## src/rtl/uart_transmitter.sv

```systemverilog
// Buffered UART transmitter: valid/ready byte intake, circular FIFO, 8N1 serialiser.
// Define UART_TX_PARITY_EN to add an even-parity bit (8E1 frames).
module uart_transmitter #(
  parameter int CLK_FREQ   = 50000000,
  parameter int BAUD       = 115200,
  parameter int FIFO_DEPTH = 8
) (
  input  logic                          clk,
  input  logic                          rst_,
  input  logic [7:0]                    data,
  input  logic                          valid,
  output logic                          ready,
  output logic                          tx,
  output logic                          busy,
  output logic [$clog2(FIFO_DEPTH):0]   fill
);

  localparam int DIV = (CLK_FREQ + BAUD / 2) / BAUD;
  localparam int AW  = $clog2(FIFO_DEPTH);
  localparam int CW  = (DIV > 1) ? $clog2(DIV) : 1;

  localparam logic [CW-1:0] BAUD_LAST = CW'(DIV - 1);
  localparam logic [AW:0]   FULL_CNT  = (AW + 1)'(FIFO_DEPTH);

  typedef enum logic [2:0] {
    S_IDLE,
    S_START,
    S_DATA,
    S_STOP
`ifdef UART_TX_PARITY_EN
    , S_PARITY
`endif
  } state_t;

  logic [7:0]    mem [FIFO_DEPTH];
  logic [AW-1:0] wr_ptr;
  logic [AW-1:0] rd_ptr;
  logic [AW:0]   count;

  state_t        state, state_nx;
  logic [CW-1:0] baud_cnt, baud_nx;
  logic [2:0]    bit_idx, bit_nx;
  logic [7:0]    shift, shift_nx;
  logic          tx_nx;
  logic          push, pop;
  logic          baud_done;

`ifdef UART_TX_PARITY_EN
  logic          parity_q;
`endif

  assign ready     = (count != FULL_CNT);
  assign push      = valid && ready;
  assign baud_done = (baud_cnt == BAUD_LAST);
  assign busy      = (state != S_IDLE) || (count != '0);
  assign fill      = count;

  // NOTE: storage has no reset; pointers and count define validity, so stale
  // contents are never read and the array maps onto plain RAM/register files.
  always_ff @(posedge clk) begin
    if (push) mem[wr_ptr] <= data;
  end

  always_ff @(posedge clk or negedge rst_) begin
    if (!rst_) begin
      wr_ptr <= '0;
      rd_ptr <= '0;
      count  <= '0;
    end else begin
      if (push) wr_ptr <= wr_ptr + 1'b1;
      if (pop)  rd_ptr <= rd_ptr + 1'b1;
      case ({push, pop})
        2'b10:   count <= count + 1'b1;
        2'b01:   count <= count - 1'b1;
        default: count <= count;
      endcase
    end
  end

  // NOTE: every output of this block gets a default first, so no path can
  // leave a signal unassigned and infer a latch.
  always_comb begin
    state_nx = state;
    baud_nx  = baud_cnt + 1'b1;
    bit_nx   = bit_idx;
    shift_nx = shift;
    pop      = 1'b0;
    case (state)
      S_IDLE: begin
        baud_nx = '0;
        if (count != '0) begin
          pop      = 1'b1;
          shift_nx = mem[rd_ptr];
          state_nx = S_START;
        end
      end
      S_START: begin
        if (baud_done) begin
          baud_nx  = '0;
          bit_nx   = 3'd0;
          state_nx = S_DATA;
        end
      end
      S_DATA: begin
        if (baud_done) begin
          baud_nx  = '0;
          shift_nx = {1'b0, shift[7:1]};
          bit_nx   = bit_idx + 3'd1;
          if (bit_idx == 3'd7) begin
`ifdef UART_TX_PARITY_EN
            state_nx = S_PARITY;
`else
            state_nx = S_STOP;
`endif
          end
        end
      end
`ifdef UART_TX_PARITY_EN
      S_PARITY: begin
        if (baud_done) begin
          baud_nx  = '0;
          state_nx = S_STOP;
        end
      end
`endif
      S_STOP: begin
        if (baud_done) begin
          baud_nx = '0;
          // Chain straight into the next start bit when more data is queued.
          if (count != '0) begin
            pop      = 1'b1;
            shift_nx = mem[rd_ptr];
            state_nx = S_START;
          end else begin
            state_nx = S_IDLE;
          end
        end
      end
      default: begin
        baud_nx  = '0;
        state_nx = S_IDLE;
      end
    endcase

    // The line level is decoded from the next state so tx is a clean flop output.
    case (state_nx)
      S_START:  tx_nx = 1'b0;
      S_DATA:   tx_nx = shift_nx[0];
`ifdef UART_TX_PARITY_EN
      S_PARITY: tx_nx = parity_q;
`endif
      default:  tx_nx = 1'b1;
    endcase
  end

  // NOTE: state is updated with non-blocking assignments so every flop samples
  // pre-edge values regardless of statement order.
  always_ff @(posedge clk or negedge rst_) begin
    if (!rst_) begin
      state    <= S_IDLE;
      baud_cnt <= '0;
      bit_idx  <= '0;
      shift    <= '0;
      tx       <= 1'b1;
    end else begin
      state    <= state_nx;
      baud_cnt <= baud_nx;
      bit_idx  <= bit_nx;
      shift    <= shift_nx;
      tx       <= tx_nx;
    end
  end

`ifdef UART_TX_PARITY_EN
  always_ff @(posedge clk or negedge rst_) begin
    if (!rst_)    parity_q <= 1'b0;
    else if (pop) parity_q <= ^mem[rd_ptr];
  end
`endif

endmodule

```

## config.mk

```make
export PLATFORM = asap7
export DESIGN_NAME = uart_transmitter
export DESIGN_NICKNAME = d
export VERILOG_FILES = /design/src/rtl/uart_transmitter.sv
export SDC_FILE = /design/constraint.sdc
export NUM_CORES = 1
export LEC_CHECK = 0
export BUFFER_PORTS_ARGS = -buffer_cell BUFx2_ASAP7_75t_R
export CORE_MARGIN = 1
export CORE_UTILIZATION = 48
export CORNER = BC
export CTS_CLUSTER_SIZE = 20
export DETAILED_ROUTE_END_ITERATION = 12
export PLACE_DENSITY = 0.66
export SETUP_SLACK_MARGIN = 30.0
export SKIP_CTS_REPAIR_TIMING = 1
export SYNTH_ARGS = -nofsm -noshare
export SYNTH_HDL_FRONTEND = slang
export SYNTH_SLANG_ARGS = --single-unit
export TNS_END_PERCENT = 20
```

## constraint.sdc

```tcl
# times in ps, capacitances in fF
create_clock -name clk -period 280 [get_ports clk]
set_input_delay 42 -clock clk [delete_from_list [all_inputs] [get_ports clk]]
set_output_delay 42 -clock clk [all_outputs]
set_load 5 [all_outputs]
```

==> results_dict.tcl, run 1 <==
set metrics [dict create \
    status "complete, no violations" \
    report.final.hold_viol_count 0 \
    min_period_ps 248.6 \
    coreArea_um2 142.4 \
    critPathLaunchType "register" \
    cp_top_family "simple AND/OR/NAND/NOR gates" \
    worstMarginPinSlew_ps 113.3 \
    required_ps 318 \
    cpMaxStageDelayCell "DFFASRHQNx1" \
    fin_nets 592 \
    grt_pass1_vias 4191 \
    hpwl_um 845.1 \
    fin_area_um2 76.05 \
    diodes 0 \
    worstSetupPathDepth 10 \
    synth_top_area_frac 0.2689 \
    synth.distinct_cells 36 \
    max_stage_delay_ps 53 \
    synth_area_leader_cell "DFFHQNx1" \
    wl_per_cell_um 1.854 \
    finClkSkew_ps 3.556 \
    insertion_delay_ps 50 \
    clkSlewWorstSetupHoldPaths_ps 22 \
    tns_ps 0 \
    syn_area_per_cell_um2 0.1312 \
    drcViolationCount 0 \
    dp_slack_ps 28.67 \
    fmax_mhz 4022 \
    rsz0062_at_grt "true" \
    root_buffer "BUFx4" \
    clock_sinks 97 \
    finalSetupViolations 0 \
    cts_buffers 9 \
    critical_path_arrival_ps 287 \
    pin_count 18 \
    io_buffers 17 \
    drive_gt1_frac 0.2291 \
    crit_top_cell "INVx2" \
    drtIter0Drc 65 \
    grt_pass1_wl_mm 2.025 \
    hp-class "input pin to asynchronous set/reset pin" \
    cts_tree "done" \
    syn_area_um2 69.40 \
    ant_nets 0 \
    ys.warnings.count 1 \
    cts.path.max_buffers 2 \
    crit_fanout 3 \
    final.period_utilization 0.8880 \
    ys_seq_area_frac 0.4492 \
    switchingPower_w 0.0006843 \
    r2r-start "baud_cnt[6]$_DFF_PN0_" \
    whs_ps 6.474 \
    drt_pass1_iterations 4 \
    synthCells 529 \
    pwr-share-clk 0.151 \
    start_util 0.4873 \
    die_y_um 14.02 \
    slew_headroom 0.6458 \
    die_area_um2 196.7 \
    p_per_area_nw_per_um2 27050 \
    combPwrFrac 0.354 \
    setup_ws_ps 31.36 \
    seqPwrFrac 0.495 \
    vias 4552 \
    vias_per_cell 6.764 \
    p_leak_nw 44.28 \
    drt-total-wl_mm 1.248 \
    reg2regPathDepth 10 \
    worstPathCellList "INVx2, OR5x1, OA31x2, OR3x1, INVx2, FAx1, INVx1, OA21x2, AO32x1, XNOR2x2" \
    swShare 0.3326 \
    rows 44 \
    synth-main-ff-cell "DFFHQNx1" \
    startpoint "baud_cnt[6]$_DFF_PN0_" \
    worst-path-buf-inv 3 \
    track_usage 0.08197 \
    async_flop_share 0.3402 \
    area_delta_synth_final_pct 9.580 \
    place_congestion 0.5495 \
    path_class "register to register" \
    die_w_um 14.02 \
    drv_cap 0 \
    grt_max_degree 39 \
    overflow 0 \
    peakVddDrop_v 0.005041 \
    htree_levels 3 \
    ys_seq_elements 97 \
    endpoint_kind "register" \
    mostFrequentLayoutCells "NOR2x1 (71), AO21x1 (71), DFFHQNx1 (64)" \
    intPower_w 0.001373 \
    yosys-top-cells-area "DFFHQNx1 (27%), DFFASRHQNx1 (18%), AO21x1 (8.9%), NOR2x1 (8.9%), NAND2x1 (5.8%)" \
    placed_area_um2 73.80 \
    maxSlewViolCount 0 \
]
-- registers in the layout (all words and copies together), names as in the netlist --
signal and count:
fill 4, wr_ptr 3, tx 1, shift 8
rd_ptr 3, state 2, bit_idx 3, baud_cnt 9
mem 64
-- final timing paths --
kind / endpoint / slack [ps]
max in group asynchronous: tx$_DFF_PN1_ / 228
min in group clk: mem[5][6]$_DFFE_PP_ / 12
worst min register to register: bit_idx[2]$_DFFE_PN0P_ / 41
worst max-delay path: fill[2]$_DFFE_PN0P_ / 31
worst max register to register: fill[2]$_DFFE_PN0P_ / 31
worst min-delay path: baud_cnt[8]$_DFF_PN0_ / 6
-- metrics by stage --
step / instances / power [W] / util
5_1_grt: 673 / 0.002127 / 0.5340
6_report: 673 / 0.002057 / 0.5340
3_5_place_dp: 652 / 0.001757 / 0.5182
2_1_floorplan: 561 / 0.001681 / -
4_1_cts: 668 / 0.002056 / 0.5303
3_3_place_gp: 652 / 0.001748 / 0.5182
-- cell usage after synthesis, types with 7 or more instances --
library cell   n
AO21x1        71
NOR2x1        71
DFFHQNx1      64
INVx1         61
NAND2x1       46
DFFASRHQNx1   33
OA211x2       33
BUFx2         25
AND3x1        22
OR3x1         21
OA21x2        14
XNOR2x2       10
OAI21x1        9
AND2x2         7
-- power by group through the flow --
stage	Sequential (W)	Combinational, W	Clock [W]
2_1_floorplan	0.00101	0.000667	0
3_3_place_gp	0.00104	0.000711	0
3_5_place_dp	0.00104	0.000718	0
4_1_cts	0.00102	0.000722	0.000314
5_1_grt	0.00103	0.000765	0.000329
6_report	0.00102	0.000728	0.000310
-- kinds of logic after synthesis --
family,Yosys count,synth area share
AO/OA/AOI/OAI,140,0.2076
XOR/XNOR,11,0.02542
adder cells (fa/ha/maj),1,0.002941
buffers and inverters,92,0.07311
flip-flops,97,0.4492
other,1,0.0006303
AND/OR/NAND/NOR,187,0.2412
-- layer usage --
| layer | global-route usage | vias to the layer above | routed length (µm) | part of all wire |
|---|---|---|---|---|
| M7 | 0 | - | 0 | 0 |
| M6 | 0 | 0 | 0 | 0 |
| M5 | 0.02610 | 2 | 29 | 0.023 |
| M4 | 0.01687 | 33 | 78 | 0.063 |
| M3 | 0.1778 | 174 | 660 | 0.53 |
| M2 | 0.1755 | 2514 | 479 | 0.38 |
| M1 | - | 1829 | - | - |
-- area by class of cell --
cell class	count	area (µm²)
well taps	88	2.566
inverters	61	2.697
repair buffers	39	3.281
multi-input cells	339	33.17
tie cells	33	1.443
clock buffers	11	1.268
fillers	711	66.37
flip-flops and latches	97	31.17
clock inverters	5	0.4520
Note: power is estimated with default switching activity, not from simulation.
==> run 2, diff against run 1 <==
--- a/config.mk
+++ b/config.mk
@@ -5,6 +5,7 @@
 export SDC_FILE = /design/constraint.sdc
 export NUM_CORES = 1
 export LEC_CHECK = 0
+export ABC_AREA = 1
 export BUFFER_PORTS_ARGS = -buffer_cell BUFx2_ASAP7_75t_R
 export CORE_MARGIN = 1
 export CORE_UTILIZATION = 48
==> run 2 against run 1 <==
Power increased by 5.4%; wire length increased by 3.4%; sequential cell count unchanged; die area increased by 5.5%; critical endpoint unchanged.
==> results_dict.tcl, run 2 <==
set metrics [dict create \
    status "complete, no violations" \
    r2r-start "baud_cnt[3]$_DFF_PN0_" \
    top_register "mem" \
    drt-total-wl_mm 1.291 \
    max_stage_delay_ps 57 \
    vias_per_cell 6.667 \
    vias 4700 \
    tns_ps 0 \
    p_leak_nw 47.33 \
    final.period_utilization 0.8947 \
    wl_per_cell_um 1.831 \
    p_per_area_nw_per_um2 26940 \
    hp-class "input pin to asynchronous set/reset pin" \
    drive_gt1_frac 0.1886 \
    cts_tree "done" \
    synth.distinct_cells 36 \
    reg2regPathDepth 12 \
    hpwl_um 909 \
    htree_levels 3 \
    async_flop_share 0.3402 \
    syn_area_per_cell_um2 0.1326 \
    path_class "register to register" \
    area_delta_synth_final_pct 8.985 \
    ys.warnings.count 1 \
    critical_path_arrival_ps 288 \
    clkSlewWorstSetupHoldPaths_ps 21 \
    start_util 0.4914 \
    routed-wl-m3_um 660 \
    die_y_um 14.40 \
    rsz0062_at_grt "true" \
    cts.path.max_buffers 2 \
    synthTopCellsByCount "NOR2x1 (104), AO21x1 (93), DFFHQNx1 (64)" \
    drcViolationCount 0 \
    clock_sinks 97 \
    cpMaxStageDelayCell "DFFASRHQNx1" \
    yosys-top-cells-area "DFFHQNx1 (25%), DFFASRHQNx1 (17%), NOR2x1 (12%), AO21x1 (11%), NAND2x1 (4.1%)" \
    grt_pass1_vias 4372 \
    synth_top_area_frac 0.2528 \
    pin_count 18 \
    m4WireLength_um 66 \
    endpoint_kind "register" \
    report.final.hold_viol_count 0 \
    io_buffers 17 \
    required_ps 317 \
    synthSimpleGateAreaFrac 0.2358 \
    coreArea_um2 150.2 \
    ys_seq_elements 97 \
    fin_nets 622 \
    fmax_mhz 3992 \
    synth_area_leader_cell "DFFHQNx1" \
    peakVddDrop_v 0.005392 \
    root_buffer "BUFx4" \
    cp_top_family "simple AND/OR/NAND/NOR gates" \
    largest_register_ffs 64 \
    grt_pass1_wl_mm 2.101 \
    diodes 0 \
    drv_cap 0 \
    swShare 0.3316 \
    drt_pass1_iterations 3 \
    synth_comb_area_leader "compound AO/OA/AOI/OAI gates" \
    intPower_w 0.001449 \
    place_congestion 0.5294 \
    synth_xor_area_frac 0.01955 \
    mostFrequentLayoutCells "NOR2x1 (104), AO21x1 (93), DFFHQNx1 (64)" \
    drt-m2-wl_um 538 \
    overflow 0 \
    rows 45 \
    seqPwrFrac 0.458 \
    whs_ps 9.968 \
    finClkSkew_ps 3.093 \
    grt_max_degree 34 \
    die_area_um2 207.4 \
    worstMarginPinSlew_ps 111.0 \
    finalSetupViolations 0 \
    ys_seq_area_frac 0.4222 \
    ant_nets 0 \
    synthCells 557 \
    utilization 0.5356 \
    layout_commonest_cell "NOR2x1" \
    crit_fanout 5 \
    critPathLaunchType "register" \
    maxSlewViolCount 0 \
    synth-compound-area-share 0.2382 \
    synth-main-ff-cell "DFFHQNx1" \
    track_usage 0.07845 \
    pwr-share-clk 0.185 \
    reg2reg_to "fill[2]$_DFFE_PN0P_" \
    largest_registers "mem x64, baud_cnt x9, shift x8" \
    synthMostInstantiatedCell "NOR2x1" \
    switchingPower_w 0.0007189 \
    drtIter0Drc 135 \
    worstPathCellList "NAND2x1, NOR2x1, NAND3x1, AOI21x1, NAND2x2, NOR2x2, FAx1, XOR2x2, INVx2, NOR2x1, AOI21x1, NAND2x1" \
    r2r_setup_slack_ps 29 \
    syn_area_um2 73.83 \
    cts_buffers 9 \
    combPwrFrac 0.357 \
    min_period_ps 250.5 \
    synth-adder-area-share 0.002765 \
    worst-path-buf-inv 1 \
    nFillCells 790 \
    slew_headroom 0.6531 \
    insertion_delay_ps 50 \
    die_w_um 14.40 \
]
[run 2: cell count changes after synthesis, moves of 7 or more]
cell     delta
OA21x2      +7
NAND2x1    -11
AOI21x1    +23
BUFx2      -15
OR3x1      -20
XOR2x2      +8
NOR2x1     +33
AO21x1     +22
XNOR2x2    -10
OA211x2    -33
[run 2: power by group through the flow]
stage	clock network (W)	logic, W	registers, W
6_report	0.000401	0.000774	0.000993
5_1_grt	0.000421	0.000812	0.00101
4_1_cts	0.000406	0.000758	0.000994
3_5_place_dp	0	0.000754	0.00101
3_3_place_gp	0	0.000747	0.00101
2_1_floorplan	0	0.000715	0.000999
[run 2: logic make-up (layout without fill, tap and decap cells)]
kind of cell,count (synthesis),after routing
other cells,1,33
buf+inv,90,116
compound gates,174,174
simple gates,185,185
flops,97,97
xor+xnor,9,9
fa+ha+maj,1,1
[run 2: stage by stage]
stage               power (W)  instance area (µm²)  worst slack (ps)  cells
global route         0.002238                80.47             19.75    705
floorplan            0.001714                75.44             26.13    589
detailed placement   0.001767                77.58             30.20    685
finish               0.002168                80.47             29.47    705
global placement     0.001758                77.58             34.65    685
CTS                  0.002157                80.04            -4.446    701
[run 2: worst max path at each step]
| stage | startpoint | end | cells after the start |
|---|---|---|---|
| 2_1_floorplan | baud_cnt[3]$_DFF_PN0_ | fill[2]$_DFFE_PN0P_ | 12 |
| 3_3_place_gp | baud_cnt[3]$_DFF_PN0_ | fill[2]$_DFFE_PN0P_ | 12 |
| 3_5_place_dp | baud_cnt[3]$_DFF_PN0_ | fill[2]$_DFFE_PN0P_ | 12 |
| 4_1_cts | fill[2]$_DFFE_PN0P_ | busy | 5 |
| 5_1_grt | baud_cnt[3]$_DFF_PN0_ | fill[2]$_DFFE_PN0P_ | 12 |
| 6_report | baud_cnt[3]$_DFF_PN0_ | fill[2]$_DFFE_PN0P_ | 12 |
[run 2: cell type report]
type | count | area, µm² | area share
repair buffers | 36 | 2.960 | 0.03678
clock buffers | 15 | 2.377 | 0.02953
inverters | 64 | 2.989 | 0.03714
multi-input cells | 369 | 36.81 | 0.4575
tie cells | 33 | 1.443 | 0.01794
flip-flops and latches | 97 | 31.17 | 0.3874
clock inverters | 1 | 0.08748 | 0.001087
well taps | 90 | 2.624 | 0.03261
[run 2: per-layer routing]
metal,GRT usage,share of wire
M7,0,0
M6,0,0
M5,0.02329,0.020
M4,0.01648,0.051
M3,0.1648,0.51
M2,0.1757,0.42
==> run 3, diff against run 2 <==
--- a/config.mk
+++ b/config.mk
@@ -18,4 +18,4 @@
 export SYNTH_ARGS = -nofsm -noshare
 export SYNTH_HDL_FRONTEND = slang
 export SYNTH_SLANG_ARGS = --single-unit
-export TNS_END_PERCENT = 20
+export TNS_END_PERCENT = 5
==> constraint.sdc (replaced) <==
# times in ps, capacitances in fF
create_clock -name clk -period 300 [get_ports clk]
set_input_delay 45 -clock clk [delete_from_list [all_inputs] [get_ports clk]]
set_output_delay 45 -clock clk [all_outputs]
set_load 5 [all_outputs]
==> run 3 against run 2 <==
Clock power decreased by 17%; power shrank 9.1%; clock skew up 0.32 ps; wire length increased by 0.31%; global-route usage about the same; non-clock buffer count down 5; final cell count decreased by 0.71%; die area unchanged; sequential cell count is the same; fmax down 6.0%; final area shrank 1.2%.
==> results_dict.tcl, run 3 (synthesis gave the netlist of run 2 again) <==
set metrics [dict create \
    status "complete, no violations" \
    ant_nets 0 \
    start_util 0.4914 \
    switchingPower_w 0.0006706 \
    final.period_utilization 0.8886 \
    critPathLaunchType "register" \
    maxSlewViolCount 0 \
    top_register "mem" \
    whs_ps 12.03 \
    min_period_ps 266.6 \
    die_y_um 14.40 \
    largest_register_ffs 64 \
    critical_path_arrival_ps 303 \
    grt_pass1_wl_mm 2.088 \
    area_delta_synth_final_pct 7.682 \
    crit_fanout 4 \
    finClkSkew_ps 3.413 \
    setup_ws_ps 33.42 \
    pin_count 18 \
    layout_commonest_cell "NOR2x1" \
    worstMarginPinSlew_ps 115.1 \
    track_usage 0.07826 \
    die_w_um 14.40 \
    hp-class "input pin to asynchronous set/reset pin" \
    finalSetupViolations 0 \
    grt_pass1_vias 4347 \
    wl_per_cell_um 1.850 \
    nFillCells 780 \
    reg2reg_to "fill[2]$_DFFE_PN0P_" \
    largest_registers "mem x64, baud_cnt x9, shift x8" \
    required_ps 336 \
    coreArea_um2 150.2 \
    place_congestion 0.5497 \
    slew_headroom 0.6402 \
    grt_max_degree 34 \
    drv_cap 0 \
    swShare 0.3402 \
    path_class "register to register" \
    drt_pass1_iterations 4 \
    vias 4674 \
    mostFrequentLayoutCells "NOR2x1 (104), AO21x1 (93), DFFHQNx1 (64)" \
    cts_buffers 9 \
    cts_tree "done" \
    hpwl_um 921.7 \
    rsz0062_at_grt "true" \
    fmax_mhz 3751 \
    fin_nets 617 \
    pwr-share-clk 0.169 \
    vias_per_cell 6.677 \
    root_buffer "BUFx4" \
    p_leak_nw 46.21 \
    fin_area_um2 79.50 \
    r2r_setup_slack_ps 33 \
    rows 45 \
    combPwrFrac 0.361 \
    reg2regPathDepth 13 \
    power.total_w 0.001971 \
    intPower_w 0.001301 \
    clock_sinks 97 \
    die_area_um2 207.4 \
    report.final.hold_viol_count 0 \
    seqPwrFrac 0.470 \
    tns_ps 0 \
    clkSlewWorstSetupHoldPaths_ps 22 \
    drive_gt1_frac 0.1672 \
    peakVddDrop_v 0.004888 \
    drcViolationCount 0 \
    drtIter0Drc 126 \
    endpoint_kind "register" \
    placed_area_um2 77.35 \
    diodes 0 \
    cts.path.max_buffers 2 \
    io_buffers 17 \
    insertion_delay_ps 50 \
    p_per_area_nw_per_um2 24790 \
    htree_levels 3 \
    dp_slack_ps 37.66 \
    drt-total-wl_mm 1.295 \
    overflow 0 \
    r2r-start "state[1]$_DFF_PN0_" \
    startpoint "state[1]$_DFF_PN0_" \
]
==> run 3: changes by cell type in the layout (fill, tap and decap cells not counted), sizes merged <==
cell | previous run | this run
BUF | 51 | 45
INV | 65 | 66
==> run 3: how the worst max path moves through the flow <==
stage / slack [ps] / to / cells past startpoint
3_5_place_dp: 38 / fill[2]$_DFFE_PN0P_ / 13
4_1_cts: 20 / busy / 5
6_report: 33 / fill[2]$_DFFE_PN0P_ / 13
5_1_grt: 24 / fill[2]$_DFFE_PN0P_ / 13
2_1_floorplan: 35 / fill[2]$_DFFE_PN0P_ / 13
3_3_place_gp: 45 / fill[2]$_DFFE_PN0P_ / 13
==> run 3: layout make-up <==
type                    instances  area [µm²]  share of cell area
tie cells                      33       1.443             0.01816
repair buffers                 31       2.581             0.03246
clock inverters                 2      0.1604            0.002017
multi-input cells             369       36.70              0.4616
flip-flops and latches         97       31.17              0.3921
well taps                      90       2.624             0.03301
clock buffers                  14       1.939             0.02439
inverters                      64       2.887             0.03631
==> run 3: critical path, stage by stage, from the launching register on <==
cell         delay (ps)
DFFASRHQNx1          54
INVx1                18
NAND2x1              17
NAND2x1              13
INVx1                14
AOI21x1              17
NAND2x2              16
NOR2x2               13
FAx1                 20
XOR2x2               30
INVx1                 9
NOR2x1               10
AOI21x1               9
NAND2x1              10
==> run 3: metal layers <==
metal	track usage	up-vias	wire [µm]
M3	0.1597	169	651
M7	0	-	0
M6	0	0	0
M1	-	1871	-
M4	0.01648	24	72
M5	0.02507	0	26
M2	0.1792	2610	545
==> run 3: power groups by stage <==
stage | clock network [W] | registers, W | logic (W)
5_1_grt | 0.000351 | 0.000937 | 0.000744
6_report | 0.000334 | 0.000927 | 0.000711
3_5_place_dp | 0 | 0.000944 | 0.000708
4_1_cts | 0.000338 | 0.000926 | 0.000711
3_3_place_gp | 0 | 0.000943 | 0.000700
2_1_floorplan | 0 | 0.000932 | 0.000666
==> run 3: stage by stage <==
stage          utilization  std cells
6_report            0.5292        700
3_3_place_gp        0.5148        684
5_1_grt             0.5292        700
2_1_floorplan            -        589
3_5_place_dp        0.5148        684
4_1_cts             0.5288        700
